[config.mk]
export PLATFORM = ihp-sg13g2
export DESIGN_NAME = loproc_mul_result_buffer
export DESIGN_NICKNAME = d
export VERILOG_FILES = /design/src/rtl/loproc_mul_result_buffer_pkg.sv /design/src/rtl/loproc_sync_fifo.sv /design/src/rtl/loproc_mul_result_buffer.sv
export SDC_FILE = /design/constraint.sdc
export NUM_CORES = 1
export LEC_CHECK = 0
export BUFFER_PORTS_ARGS = -buffer_cell sg13g2_buf_4
export CORE_ASPECT_RATIO = 0.8
export CORE_MARGIN = 24
export CORE_UTILIZATION = 55
export CTS_BUF_LIST = sg13g2_buf_8
export DETAILED_ROUTE_END_ITERATION = 7
export PLACE_DENSITY_LB_ADDON = 0.15
export SLEW_MARGIN = 20
export SYNTH_ARGS = -nofsm -noshare
export SYNTH_HDL_FRONTEND = slang
export SYNTH_HIERARCHICAL = 1
export SYNTH_SLANG_ARGS = --single-unit
[constraint.sdc]
create_clock -name mrb_clk -period 2.59 [get_ports mrb_clk]
set_clock_uncertainty 0.15 [all_clocks]
set_input_delay 0.518 -clock mrb_clk [delete_from_list [all_inputs] [get_ports mrb_clk]]
set_output_delay 0.518 -clock mrb_clk [all_outputs]
set_load 0.1 [all_outputs]
[src/rtl/loproc_mul_result_buffer_pkg.sv]
// Shared constants and phase type for the multiplier result buffer.
// LOPROC_MRB_HI_WRITE_EN selects two-beat (low then high half) writeback.
package loproc_mul_result_buffer_pkg;

  localparam int unsigned MRB_DATA_WIDTH = 32;
  localparam int unsigned MRB_DEPTH      = 4;

`ifdef LOPROC_MRB_HI_WRITE_EN
  localparam bit MRB_HI_EN = 1'b1;
`else
  localparam bit MRB_HI_EN = 1'b0;
`endif

  typedef enum logic {
    PH_LO = 1'b0,
    PH_HI = 1'b1
  } mrb_phase_e;

  function automatic int unsigned mrb_entry_width(input int unsigned dw, input bit hi_en);
    return hi_en ? 2 * dw : dw;
  endfunction

endpackage

[src/rtl/loproc_sync_fifo.sv]
// Parameterised synchronous FIFO, async active-low reset, storage cleared on reset.
// Caller guarantees no push when full without a pop, and no pop when empty.
module loproc_sync_fifo #(
  parameter int unsigned WIDTH = 32,
  parameter int unsigned DEPTH = 4
) (
  input  logic                   clk,
  input  logic                   rst_n,
  input  logic                   push,
  input  logic                   pop,
  input  logic [WIDTH-1:0]       wdata,
  output logic [WIDTH-1:0]       rdata,
  output logic [$clog2(DEPTH):0] count,
  output logic                   full,
  output logic                   empty
);

  localparam int unsigned PW = $clog2(DEPTH);

  logic [WIDTH-1:0] mem [DEPTH];
  logic [PW-1:0]    wr_ptr;
  logic [PW-1:0]    rd_ptr;

  always_ff @(posedge clk or negedge rst_n) begin
    if (!rst_n) begin
      for (int unsigned i = 0; i < DEPTH; i++) mem[i] <= '0;
      wr_ptr <= '0;
      rd_ptr <= '0;
      count  <= '0;
    end else begin
      if (push) begin
        mem[wr_ptr] <= wdata;
        wr_ptr      <= wr_ptr + PW'(1);
      end
      if (pop) rd_ptr <= rd_ptr + PW'(1);
      if (push && !pop)      count <= count + (PW+1)'(1);
      else if (pop && !push) count <= count - (PW+1)'(1);
    end
  end

  assign rdata = mem[rd_ptr];
  assign full  = (count == (PW+1)'(DEPTH));
  assign empty = (count == '0);

endmodule

[src/rtl/loproc_mul_result_buffer.sv]
// Buffers multiplier products and serialises them to the writeback port.
// LOPROC_MRB_HI_WRITE_EN: defined = low then high beat per entry; undefined = low beat only.
module loproc_mul_result_buffer
  import loproc_mul_result_buffer_pkg::*;
#(
  parameter int unsigned DEPTH      = MRB_DEPTH,
  parameter int unsigned DATA_WIDTH = MRB_DATA_WIDTH
) (
  input  logic                   mrb_clk,
  input  logic                   mrb_rst_n,
  input  logic                   valid_in,
  input  logic [DATA_WIDTH-1:0]  in_l,
  input  logic [DATA_WIDTH-1:0]  in_h,
  output logic                   full,
  output logic [$clog2(DEPTH):0] count,
  output logic                   overflow,
  output logic                   wb_valid,
  input  logic                   wb_ready,
  output logic [DATA_WIDTH-1:0]  wb_data,
  output logic                   wb_hi,
  output logic                   wb_last
);

  localparam int unsigned ENTRY_W = mrb_entry_width(DATA_WIDTH, MRB_HI_EN);

  logic               beat;
  logic               push;
  logic               pop;
  logic               empty;
  logic [ENTRY_W-1:0] entry;
  logic [ENTRY_W-1:0] head;

  assign beat     = wb_valid && wb_ready;
  assign push     = valid_in && (!full || pop);
  assign wb_valid = !empty;

`ifdef LOPROC_MRB_HI_WRITE_EN
  mrb_phase_e phase;

  assign entry   = {in_h, in_l};
  assign pop     = beat && (phase == PH_HI);
  assign wb_data = (phase == PH_HI) ? head[ENTRY_W-1:DATA_WIDTH] : head[DATA_WIDTH-1:0];

  // wb_hi/wb_last are registered alongside the phase so they only move on a beat.
  always_ff @(posedge mrb_clk or negedge mrb_rst_n) begin
    if (!mrb_rst_n) begin
      phase   <= PH_LO;
      wb_hi   <= 1'b0;
      wb_last <= 1'b0;
    end else if (beat) begin
      case (phase)
        PH_LO: begin
          phase   <= PH_HI;
          wb_hi   <= 1'b1;
          wb_last <= 1'b1;
        end
        default: begin
          phase   <= PH_LO;
          wb_hi   <= 1'b0;
          wb_last <= 1'b0;
        end
      endcase
    end
  end
`else
  logic unused_in_h;

  assign unused_in_h = ^in_h;
  assign entry       = in_l;
  assign pop         = beat;
  assign wb_data     = head;
  assign wb_hi       = 1'b0;
  assign wb_last     = 1'b1;
`endif

  always_ff @(posedge mrb_clk or negedge mrb_rst_n) begin
    if (!mrb_rst_n)                   overflow <= 1'b0;
    else if (valid_in && full && !pop) overflow <= 1'b1;
  end

  loproc_sync_fifo #(
    .WIDTH (ENTRY_W),
    .DEPTH (DEPTH)
  ) u_fifo (
    .clk   (mrb_clk),
    .rst_n (mrb_rst_n),
    .push  (push),
    .pop   (pop),
    .wdata (entry),
    .rdata (head),
    .count (count),
    .full  (full),
    .empty (empty)
  );

endmodule

* After elaboration in Yosys (flattened, before gate mapping) *
Index checks and enable logic that the tools add are counted.

storage, ports and cells
  register bits = 136
  latch bits = 0
  memory bits (writable) = 0
  bits in read-only memories = 0
  input bits = 68
  output and inout port bits = 40
  memories = 0

operators by class
  add/sub/neg operators = 4
  multipliers = 0
  div/mod/pow operators = 0
  $lt $le $gt $ge = 3
  equal/unequal tests = 1
  shift operators = 0
  multiplexer cells = 8
  bitwise operators = 2
  reduce and logical (&&, ||, !) cells = 14

operators with widths
  cell                   count
  $bwmux W128            1
  $mux W32               3
  $bmux W32 S2           1
  $demux W32 S2          1
  $logic_and A1 B1 Y1    7
  $ge A3 B3 Y1 const B   2
  $mux W3                2
  $not A2 Y3             2
  $add A2 B1 Y2 const B  2
  $logic_not A1 Y1       4
  $add A3 B1 Y3 const B  1
  $eq A3 B3 Y1 const B   1
  $logic_not A3 Y1       1
  $lt A3 B1 Y1 const B   1
  $sub A3 B1 Y3 const B  1
  $reduce_bool A2 Y1     1
  $logic_or A1 B1 Y1     1

* Logic depth before layout (Yosys ltp) *
Gate-level depths: netlist (run 1).

  depth after elaboration = 9
  depth in mapped cells = 8
  gate-level depth less buffers = 6

* Modules after synthesis *
The synthesis (run 1) kept the hierarchy.

modules (own cells, without submodules)
  module                    instances  cells each  area an instance (µm²)  sequential area each (µm²)
  loproc_sync_fifo          1          342         10,793.8                6,613.5
  loproc_mul_result_buffer  1          13          141.5                   49.0

* Worst setup path before layout (run 1) *
No wires, ideal clock.

  kind = flip-flop to flip-flop
  start = register u_fifo.count[0]
  end = register u_fifo/mem[100] in the netlist's numbering
  library setup time = 0.122 ns
  data arrival time = 1.875 ns
  slack = 0.444 ns
  cell stages (with the launch flop) = 9
  buffers on the path = 2
  period minus slack after synthesis = 2.146 ns
  cells stage by stage = dfrbpq_1 -> nor2_1 -> and2_1 -> a21oi_1 -> buf_16 -> inv_8 -> nor3_2 -> buf_8 -> mux2_1

between the ends
  elaborated cells on any way between the ends = 7

RTL lines
  item                           RTL line                        source
  start, declared                loproc_sync_fifo.sv:13          output logic [$clog2(DEPTH):0] count,
  start signal, assigned         loproc_sync_fifo.sv:36          if (push && !pop) count <= count + (PW+1)'(1);
  start signal, assigned         loproc_sync_fifo.sv:37          else if (pop && !push) count <= count - (PW+1)'(1);
  $eq A3 B3 Y1                   loproc_sync_fifo.sv:42          assign full = (count == (PW+1)'(DEPTH));
  via full                       loproc_mul_result_buffer.sv:14  output logic full,
  $logic_not A1 Y1               loproc_mul_result_buffer.sv:34  assign push = valid_in && (!full || pop);
  $logic_or A1 B1 Y1             loproc_mul_result_buffer.sv:34
  $logic_and A1 B1 Y1            loproc_mul_result_buffer.sv:34
  via push                       loproc_mul_result_buffer.sv:27  logic push;
  end signal, assigned by index  loproc_sync_fifo.sv:32          mem[wr_ptr] <= wdata;
  end, declared                  loproc_sync_fifo.sv:20          logic [WIDTH-1:0] mem [DEPTH];

The timed path passes the listed nets, and every way through them passes these cells.
A chain may end at the register's enable or synchronous reset.

* Worst setup path in the final report (run 1) *
  start = register u_fifo.rd_ptr[1]
  end = output wb_data[7]

between the ends
  cells in the longest elaborated chain, start to end = 4

ends and longest elaborated chain
  item                                          RTL line                        source
  start, declared                               loproc_sync_fifo.sv:22          logic [PW-1:0] rd_ptr;
  start signal, assigned                        loproc_sync_fifo.sv:35          if (pop) rd_ptr <= rd_ptr + PW'(1);
  $not A2 Y3 (not written as such)              loproc_sync_fifo.sv:41          assign rdata = mem[rd_ptr];
  $bmux W32 S2                                  loproc_sync_fifo.sv:41
  $mux W32 (not written as such) (2 in series)  loproc_sync_fifo.sv:41
  end, declared                                 loproc_mul_result_buffer.sv:19  output logic [DATA_WIDTH-1:0] wb_data,

Every way passes these cells. The select of a mux whose other input is x is not followed.

==> results of run 1 <==
==> routing by layer <==
metal   up-vias  track usage  part of all wire
Metal1     1767            -                 -
Metal2     1661       0.1721              0.55
Metal3       20       0.1174              0.45
Metal4        0            0            0.0036
Metal5        -            0                 0
==> registers in the layout (all words and copies together), names as in the netlist <==
signal / count
overflow: 1
u_fifo/count: 3
u_fifo/mem: 128
u_fifo/rd_ptr: 2
u_fifo/wr_ptr: 2
==> through the flow <==
step | hold slack [ps] | utilization | cell area (µm²) | instances
global placement | 133.3 | 0.6328 | 12050 | 460
CTS | 142.6 | 0.6958 | 13250 | 517
floorplan | 137.0 | - | 10940 | 355
global route | 169.2 | 0.6958 | 13250 | 517
detailed placement | 130.7 | 0.6328 | 12050 | 460
finish | 136.9 | 0.6958 | 13250 | 517
==> worst max-delay path by stage <==
stage                                      start                           to
detailed placement                      wb_ready   u_fifo/mem[68]$_DFFE_PN0P_
global route         u_fifo/count[0]$_DFFE_PN0P_   u_fifo/mem[72]$_DFFE_PN0P_
global placement                        wb_ready   u_fifo/mem[69]$_DFFE_PN0P_
finish              u_fifo/rd_ptr[1]$_DFFE_PN0P_                   wb_data[7]
CTS                 u_fifo/rd_ptr[1]$_DFFE_PN0P_                   wb_data[7]
floorplan            u_fifo/count[0]$_DFFE_PN0P_  u_fifo/mem[100]$_DFFE_PN0P_
==> logic make-up after synthesis <==
logic type / synth area share
AO/OA/AOI/OAI: 0.002651
flip-flops: 0.6093
XOR/XNOR: 0.009292
buffers and inverters: 0.03833
AND/OR/NAND/NOR: 0.01327
other: 0.001327
multiplexers: 0.3259
==> tightest hold or removal path: stages (launching register included) <==
cell and delay [ps]:
dfrbpq_1 170, inv_1 30, o21ai_1 40
==> area by class of cell <==
cell class / instances / area share
Inverter: 5 / 0.003149
Clock buffer: 49 / 0.08722
Clock inverter: 8 / 0.003286
Tie cell: 2 / 0.001095
Sequential cell: 136 / 0.5028
Timing Repair Buffer: 131 / 0.1127
Multi-Input combinational cell: 186 / 0.2897
==> layout by cell type, fill, tap and decap left out, types with 2 or more instances in the layout <==
cell	n
and2_1	2
buf_1	54
buf_2	3
buf_4	74
buf_8	49
dfrbpq_1	136
inv_1	11
mux2_1	127
mux2_2	2
mux4_1	32
nand2_1	3
nor2_1	2
nor2b_1	2
xnor2_1	4
xor2_1	3
==> metrics.yaml, run 1 <==
synth_fp_nets: 423
drcViolationCount: 0
ys.flop_type: "dfrbpq_1"
cts_hold_buffers: 0
maxCapViolCount: 0
grt_first_pass_wirelength_mm: 28.95
critPathBufInv: 3
synth.most_common_cell: "dfrbpq_1"
area.sequential_mm2: 0.006662
drive_gt1_frac: 0.2573
die_w_um: 205.7
rsz0062_at_grt: "false"
layout.nets: 579
setup_tns_ps: 0
rows: 32
hold_violations: 0
firstDrtPassIters: 4
die_y_um: 174.1
fin_ws_ps: 470.8
hpwl_mm: 13.57
n_fill_cell: 746
antennaDiodeCount: 0
r2r_slack_ps: 490
routed_wl_mm: 18.51
relSlewSlack: 0.8225
dr_total_vias: 3448
syn2layout_area_growth_pct: 21.17
postCtsSetupBuffers: 0
hp-start: "overflow$_DFFE_PN0P_"
dieArea_mm2: 0.03581
ys.warnings.count: 4
grt_pass1_vias: 4006
rr_startpoint: "u_fifo/count[0]$_DFFE_PN0P_"
max_stage_delay_ps: 270
grt_max_degree: 17
drv_fanout: 1
path_clk_slew_ps: 30
metal2Wirelength_mm: 10.12
path_delay_family: "buffers and inverters"
crit_path_max_fanout: 7
min_period_ps: 2119
synth_top_area_cell: "dfrbpq_1"
hp-class: "reg2reg"
grt_use_total: 0.07105
multi_input_area_mm2: 0.003839
fmax_mhz: 471.9
synth_area_leaders: "dfrbpq_1 61%, mux2_1 21%, mux4_1 11%"
syn_avg_cell_area_um2: 30.80
ys_types: 29
synth_seq_cells: 136
yosys-top-cells-count: "136 x dfrbpq_1, 127 x mux2_1, 32 x mux4_1, 8 x buf_2"
clock_path_buffers: 3
cts-buffers-inserted: 49
violations: "max-fanout violations"
io_pins: 108
critPathKind: "reg2out"
nWellTaps: 0
crit_path_cell_trace: "buf_1 -> buf_1 -> mux4_1 -> buf_4"
worstSetupStartpointType: "flop"
wl_metal3_mm: 8.322
io_buffers: 73
arrival_ps: 1450
final_max_slew_viol_count: 0
root_buffer: "buf_8"
setup_violations: 0
grt.overflow.total: 0
cts_resized: 0
start_util: 0.5742
outcome: "finished with violations"
routabilityCongestion: 0.5008
pre_cts_ws_ps: 281.8
dr_wl_metal4_um: 66
via_per_inst: 6.669
netlist_area_mm2: 0.01094
postSynthCellCount: 355
cts_tree: "built"
timing.final.crit_share: 0.8182
synth_top_cell_area_share: 0.6093
worstPathRequired_ps: 1920
r2r-end: "u_fifo/mem[65]$_DFFE_PN0P_"
hold_end: "overflow$_DFFE_PN0P_"
slowest_stage: "dfrbpq_1"
cp-end-kind: "primary output"
crit_path_frequent_cell: "buf_1"
cts_max_level: 5
antenna_left: 0
ff2ff_path_depth: 8
wl_per_cell_um: 35.79
antenna_found_initial: 0
crit_cells: 4
clk_latency_ps: 300
hold_depth: 2
yosysSeqAreaShare: 0.6093
core_mm2: 0.01904
tightestPinTransition_ps: 445.2
drt_iter0_markers: 141
cts.sinks: 136
Power of run 1 is left out: the tool's default activity adds up to more than one toggle a clock period on the data nets, which glitch-free logic cannot reach.
==> inputs of run 2 (changes only) <==
Clock period 2.59 ns to 2.2 ns, I/O delays scaled along.
==> metrics.yaml, run 2 (synthesis gave the netlist of run 1 again) <==
violations: "max-fanout violations"
wl_metal3_mm: 8.382  # +0.72%
cts_resized: 0  # unchanged
syn2layout_area_growth_pct: 21.87
cp-end-kind: "primary output"
rows: 32  # unchanged
clk_latency_ps: 290  # about the same
area.sequential_mm2: 0.006662  # unchanged
worstPathRequired_ps: 1610  # -310 ps
critPathBufInv: 2  # -1
io_pins: 108  # unchanged
r2r-end: "u_fifo/mem[111]$_DFFE_PN0P_"
crit_path_cell_trace: "buf_1 -> mux4_1 -> buf_4"
maxCapViolCount: 0  # unchanged
cp-endpoint: "wb_data[14]"
setup_violations: 0  # unchanged
worstSetupStartpointType: "flop"
cts-buffers-inserted: 49  # unchanged
final_area_mm2: 0.01333  # +0.58%
hpwl_mm: 13.31  # -1.9%
die_y_um: 174.1  # unchanged
grt_max_degree: 17  # unchanged
routabilityCongestion: 0.5012  # about the same
start_util: 0.5742  # unchanged
via_per_inst: 6.523  # -2.2%
grt_pass1_vias: 4036  # +0.75%
dr_wl_metal4_um: 20  # -70%
crit_path_max_fanout: 8  # +1
multi_input_area_mm2: 0.003839  # unchanged
hp-class: "reg2reg"
layout.nets: 584  # +0.86%
rr_startpoint: "u_fifo/count[0]$_DFFE_PN0P_"
die_w_um: 205.7  # unchanged
cts_max_level: 5  # unchanged
drive_gt1_frac: 0.2701  # +0.01286
metal2Wirelength_mm: 9.606  # -5.1%
dr_total_vias: 3405  # -1.2%
root_buffer: "buf_8"
arrival_ps: 1460  # about the same
top_register: "u_fifo/mem"
reg_top3: "u_fifo/mem (128), u_fifo/count (3)"
antenna_found_initial: 0  # unchanged
antenna_left: 0  # unchanged
wl_per_cell_um: 34.50  # -3.6%
grt.overflow.total: 0  # unchanged
layout_commonest_cell: "dfrbpq_1"
drcViolationCount: 0  # unchanged
firstDrtPassIters: 4  # unchanged
grt_first_pass_wirelength_mm: 28.51  # -1.5%
dp_cells: 465  # +1.1%
cts_tree: "built"
dieArea_mm2: 0.03581  # unchanged
cts.sinks: 136  # unchanged
clock_path_buffers: 3  # unchanged
hold_violations: 0  # unchanged
r2r_slack_ps: 380  # -110 ps
core_mm2: 0.01904  # unchanged
slowest_stage: "buf_1"
fmax_mhz: 488.1
path_clk_slew_ps: 20  # about the same
setup_tns_ps: 0  # unchanged
ff2ff_path_depth: 8  # unchanged
fin_cells: 522  # +0.97%
layout_common_cells: "136 x dfrbpq_1, 127 x mux2_1, 76 x buf_4, 51 x buf_1, 50 x buf_8"
nWellTaps: 0  # unchanged
postCtsSetupBuffers: 0  # unchanged
startpoint: "u_fifo/rd_ptr[0]$_DFFE_PN0P_"
routed_wl_mm: 18.01  # -2.7%
grt_use_total: 0.06903  # -0.002022
final_max_slew_viol_count: 0  # unchanged
io_buffers: 73  # unchanged
outcome: "finished with violations"
dpl-instance-area_mm2: 0.01213  # +0.63%
largest_register_ff_count: 128  # unchanged
path_delay_family: "buffers and inverters"
relSlewSlack: 0.8443  # +0.02180
antennaDiodeCount: 0  # unchanged
max_stage_delay_ps: 370  # +100 ps
cts_hold_buffers: 0  # unchanged
crit_cells: 3  # -1
drv_fanout: 1  # unchanged
tightestPinTransition_ps: 390.5  # -54.66 ps
timing.final.crit_share: 0.9313
n_fill_cell: 774  # +3.8%
min_period_ps: 2049
fin_util: 0.6998  # +0.004001
drt_iter0_markers: 106  # -25%
critPathKind: "reg2out"
rsz0062_at_grt: "false"
==> run 2: final cells by class <==
type,count,share of cell area
Sequential cell,136,0.4999
Clock inverter,8,0.003268
Clock buffer,49,0.08673
Inverter,5,0.003131
Multi-Input combinational cell,186,0.2881
Tie cell,2,0.001089
Timing Repair Buffer,136,0.1178
==> run 2: worst reg2reg max path, stage delays in order (launching register included) <==
cell      delay, ps
dfrbpq_1        250
nor3_1           90
nand2b_2        120
a21oi_1         120
buf_1           210
inv_8            40
nor3_2          230
buf_1           280
mux2_1          220
==> run 2: worst min path at each step <==
| stage | start | to | slack, ps | depth (start not counted) |
|---|---|---|---|---|
| after floorplan | u_fifo/wr_ptr[0]$_DFFE_PN0P_ | u_fifo/wr_ptr[0]$_DFFE_PN0P_ | 140 | 1 |
| after global placement | overflow$_DFFE_PN0P_ | overflow$_DFFE_PN0P_ | 130 | 2 |
| after detailed placement | overflow$_DFFE_PN0P_ | overflow$_DFFE_PN0P_ | 130 | 2 |
| after CTS | overflow$_DFFE_PN0P_ | overflow$_DFFE_PN0P_ | 150 | 2 |
| after global routing | overflow$_DFFE_PN0P_ | overflow$_DFFE_PN0P_ | 170 | 2 |
| final | overflow$_DFFE_PN0P_ | overflow$_DFFE_PN0P_ | 140 | 2 |
==> run 2: metal layers <==
metal,track usage,up-vias,part of all wire
Metal4,0,0,0.0011
Metal3,0.1174,4,0.47
Metal5,0,-,0
Metal2,0.1630,1618,0.53
Metal1,-,1783,-
==> run 2: metrics by stage <==
stage / setup WS, ps / hold slack [ps]
6_report: 151.2 / 138.4
5_1_grt: 69.00 / 173.4
4_1_cts: 116.1 / 145.6
3_5_place_dp: 235.8 / 128.5
3_3_place_gp: 197.4 / 131.1
2_1_floorplan: 53.69 / 137.0
Power of run 2 is left out for the same reason.
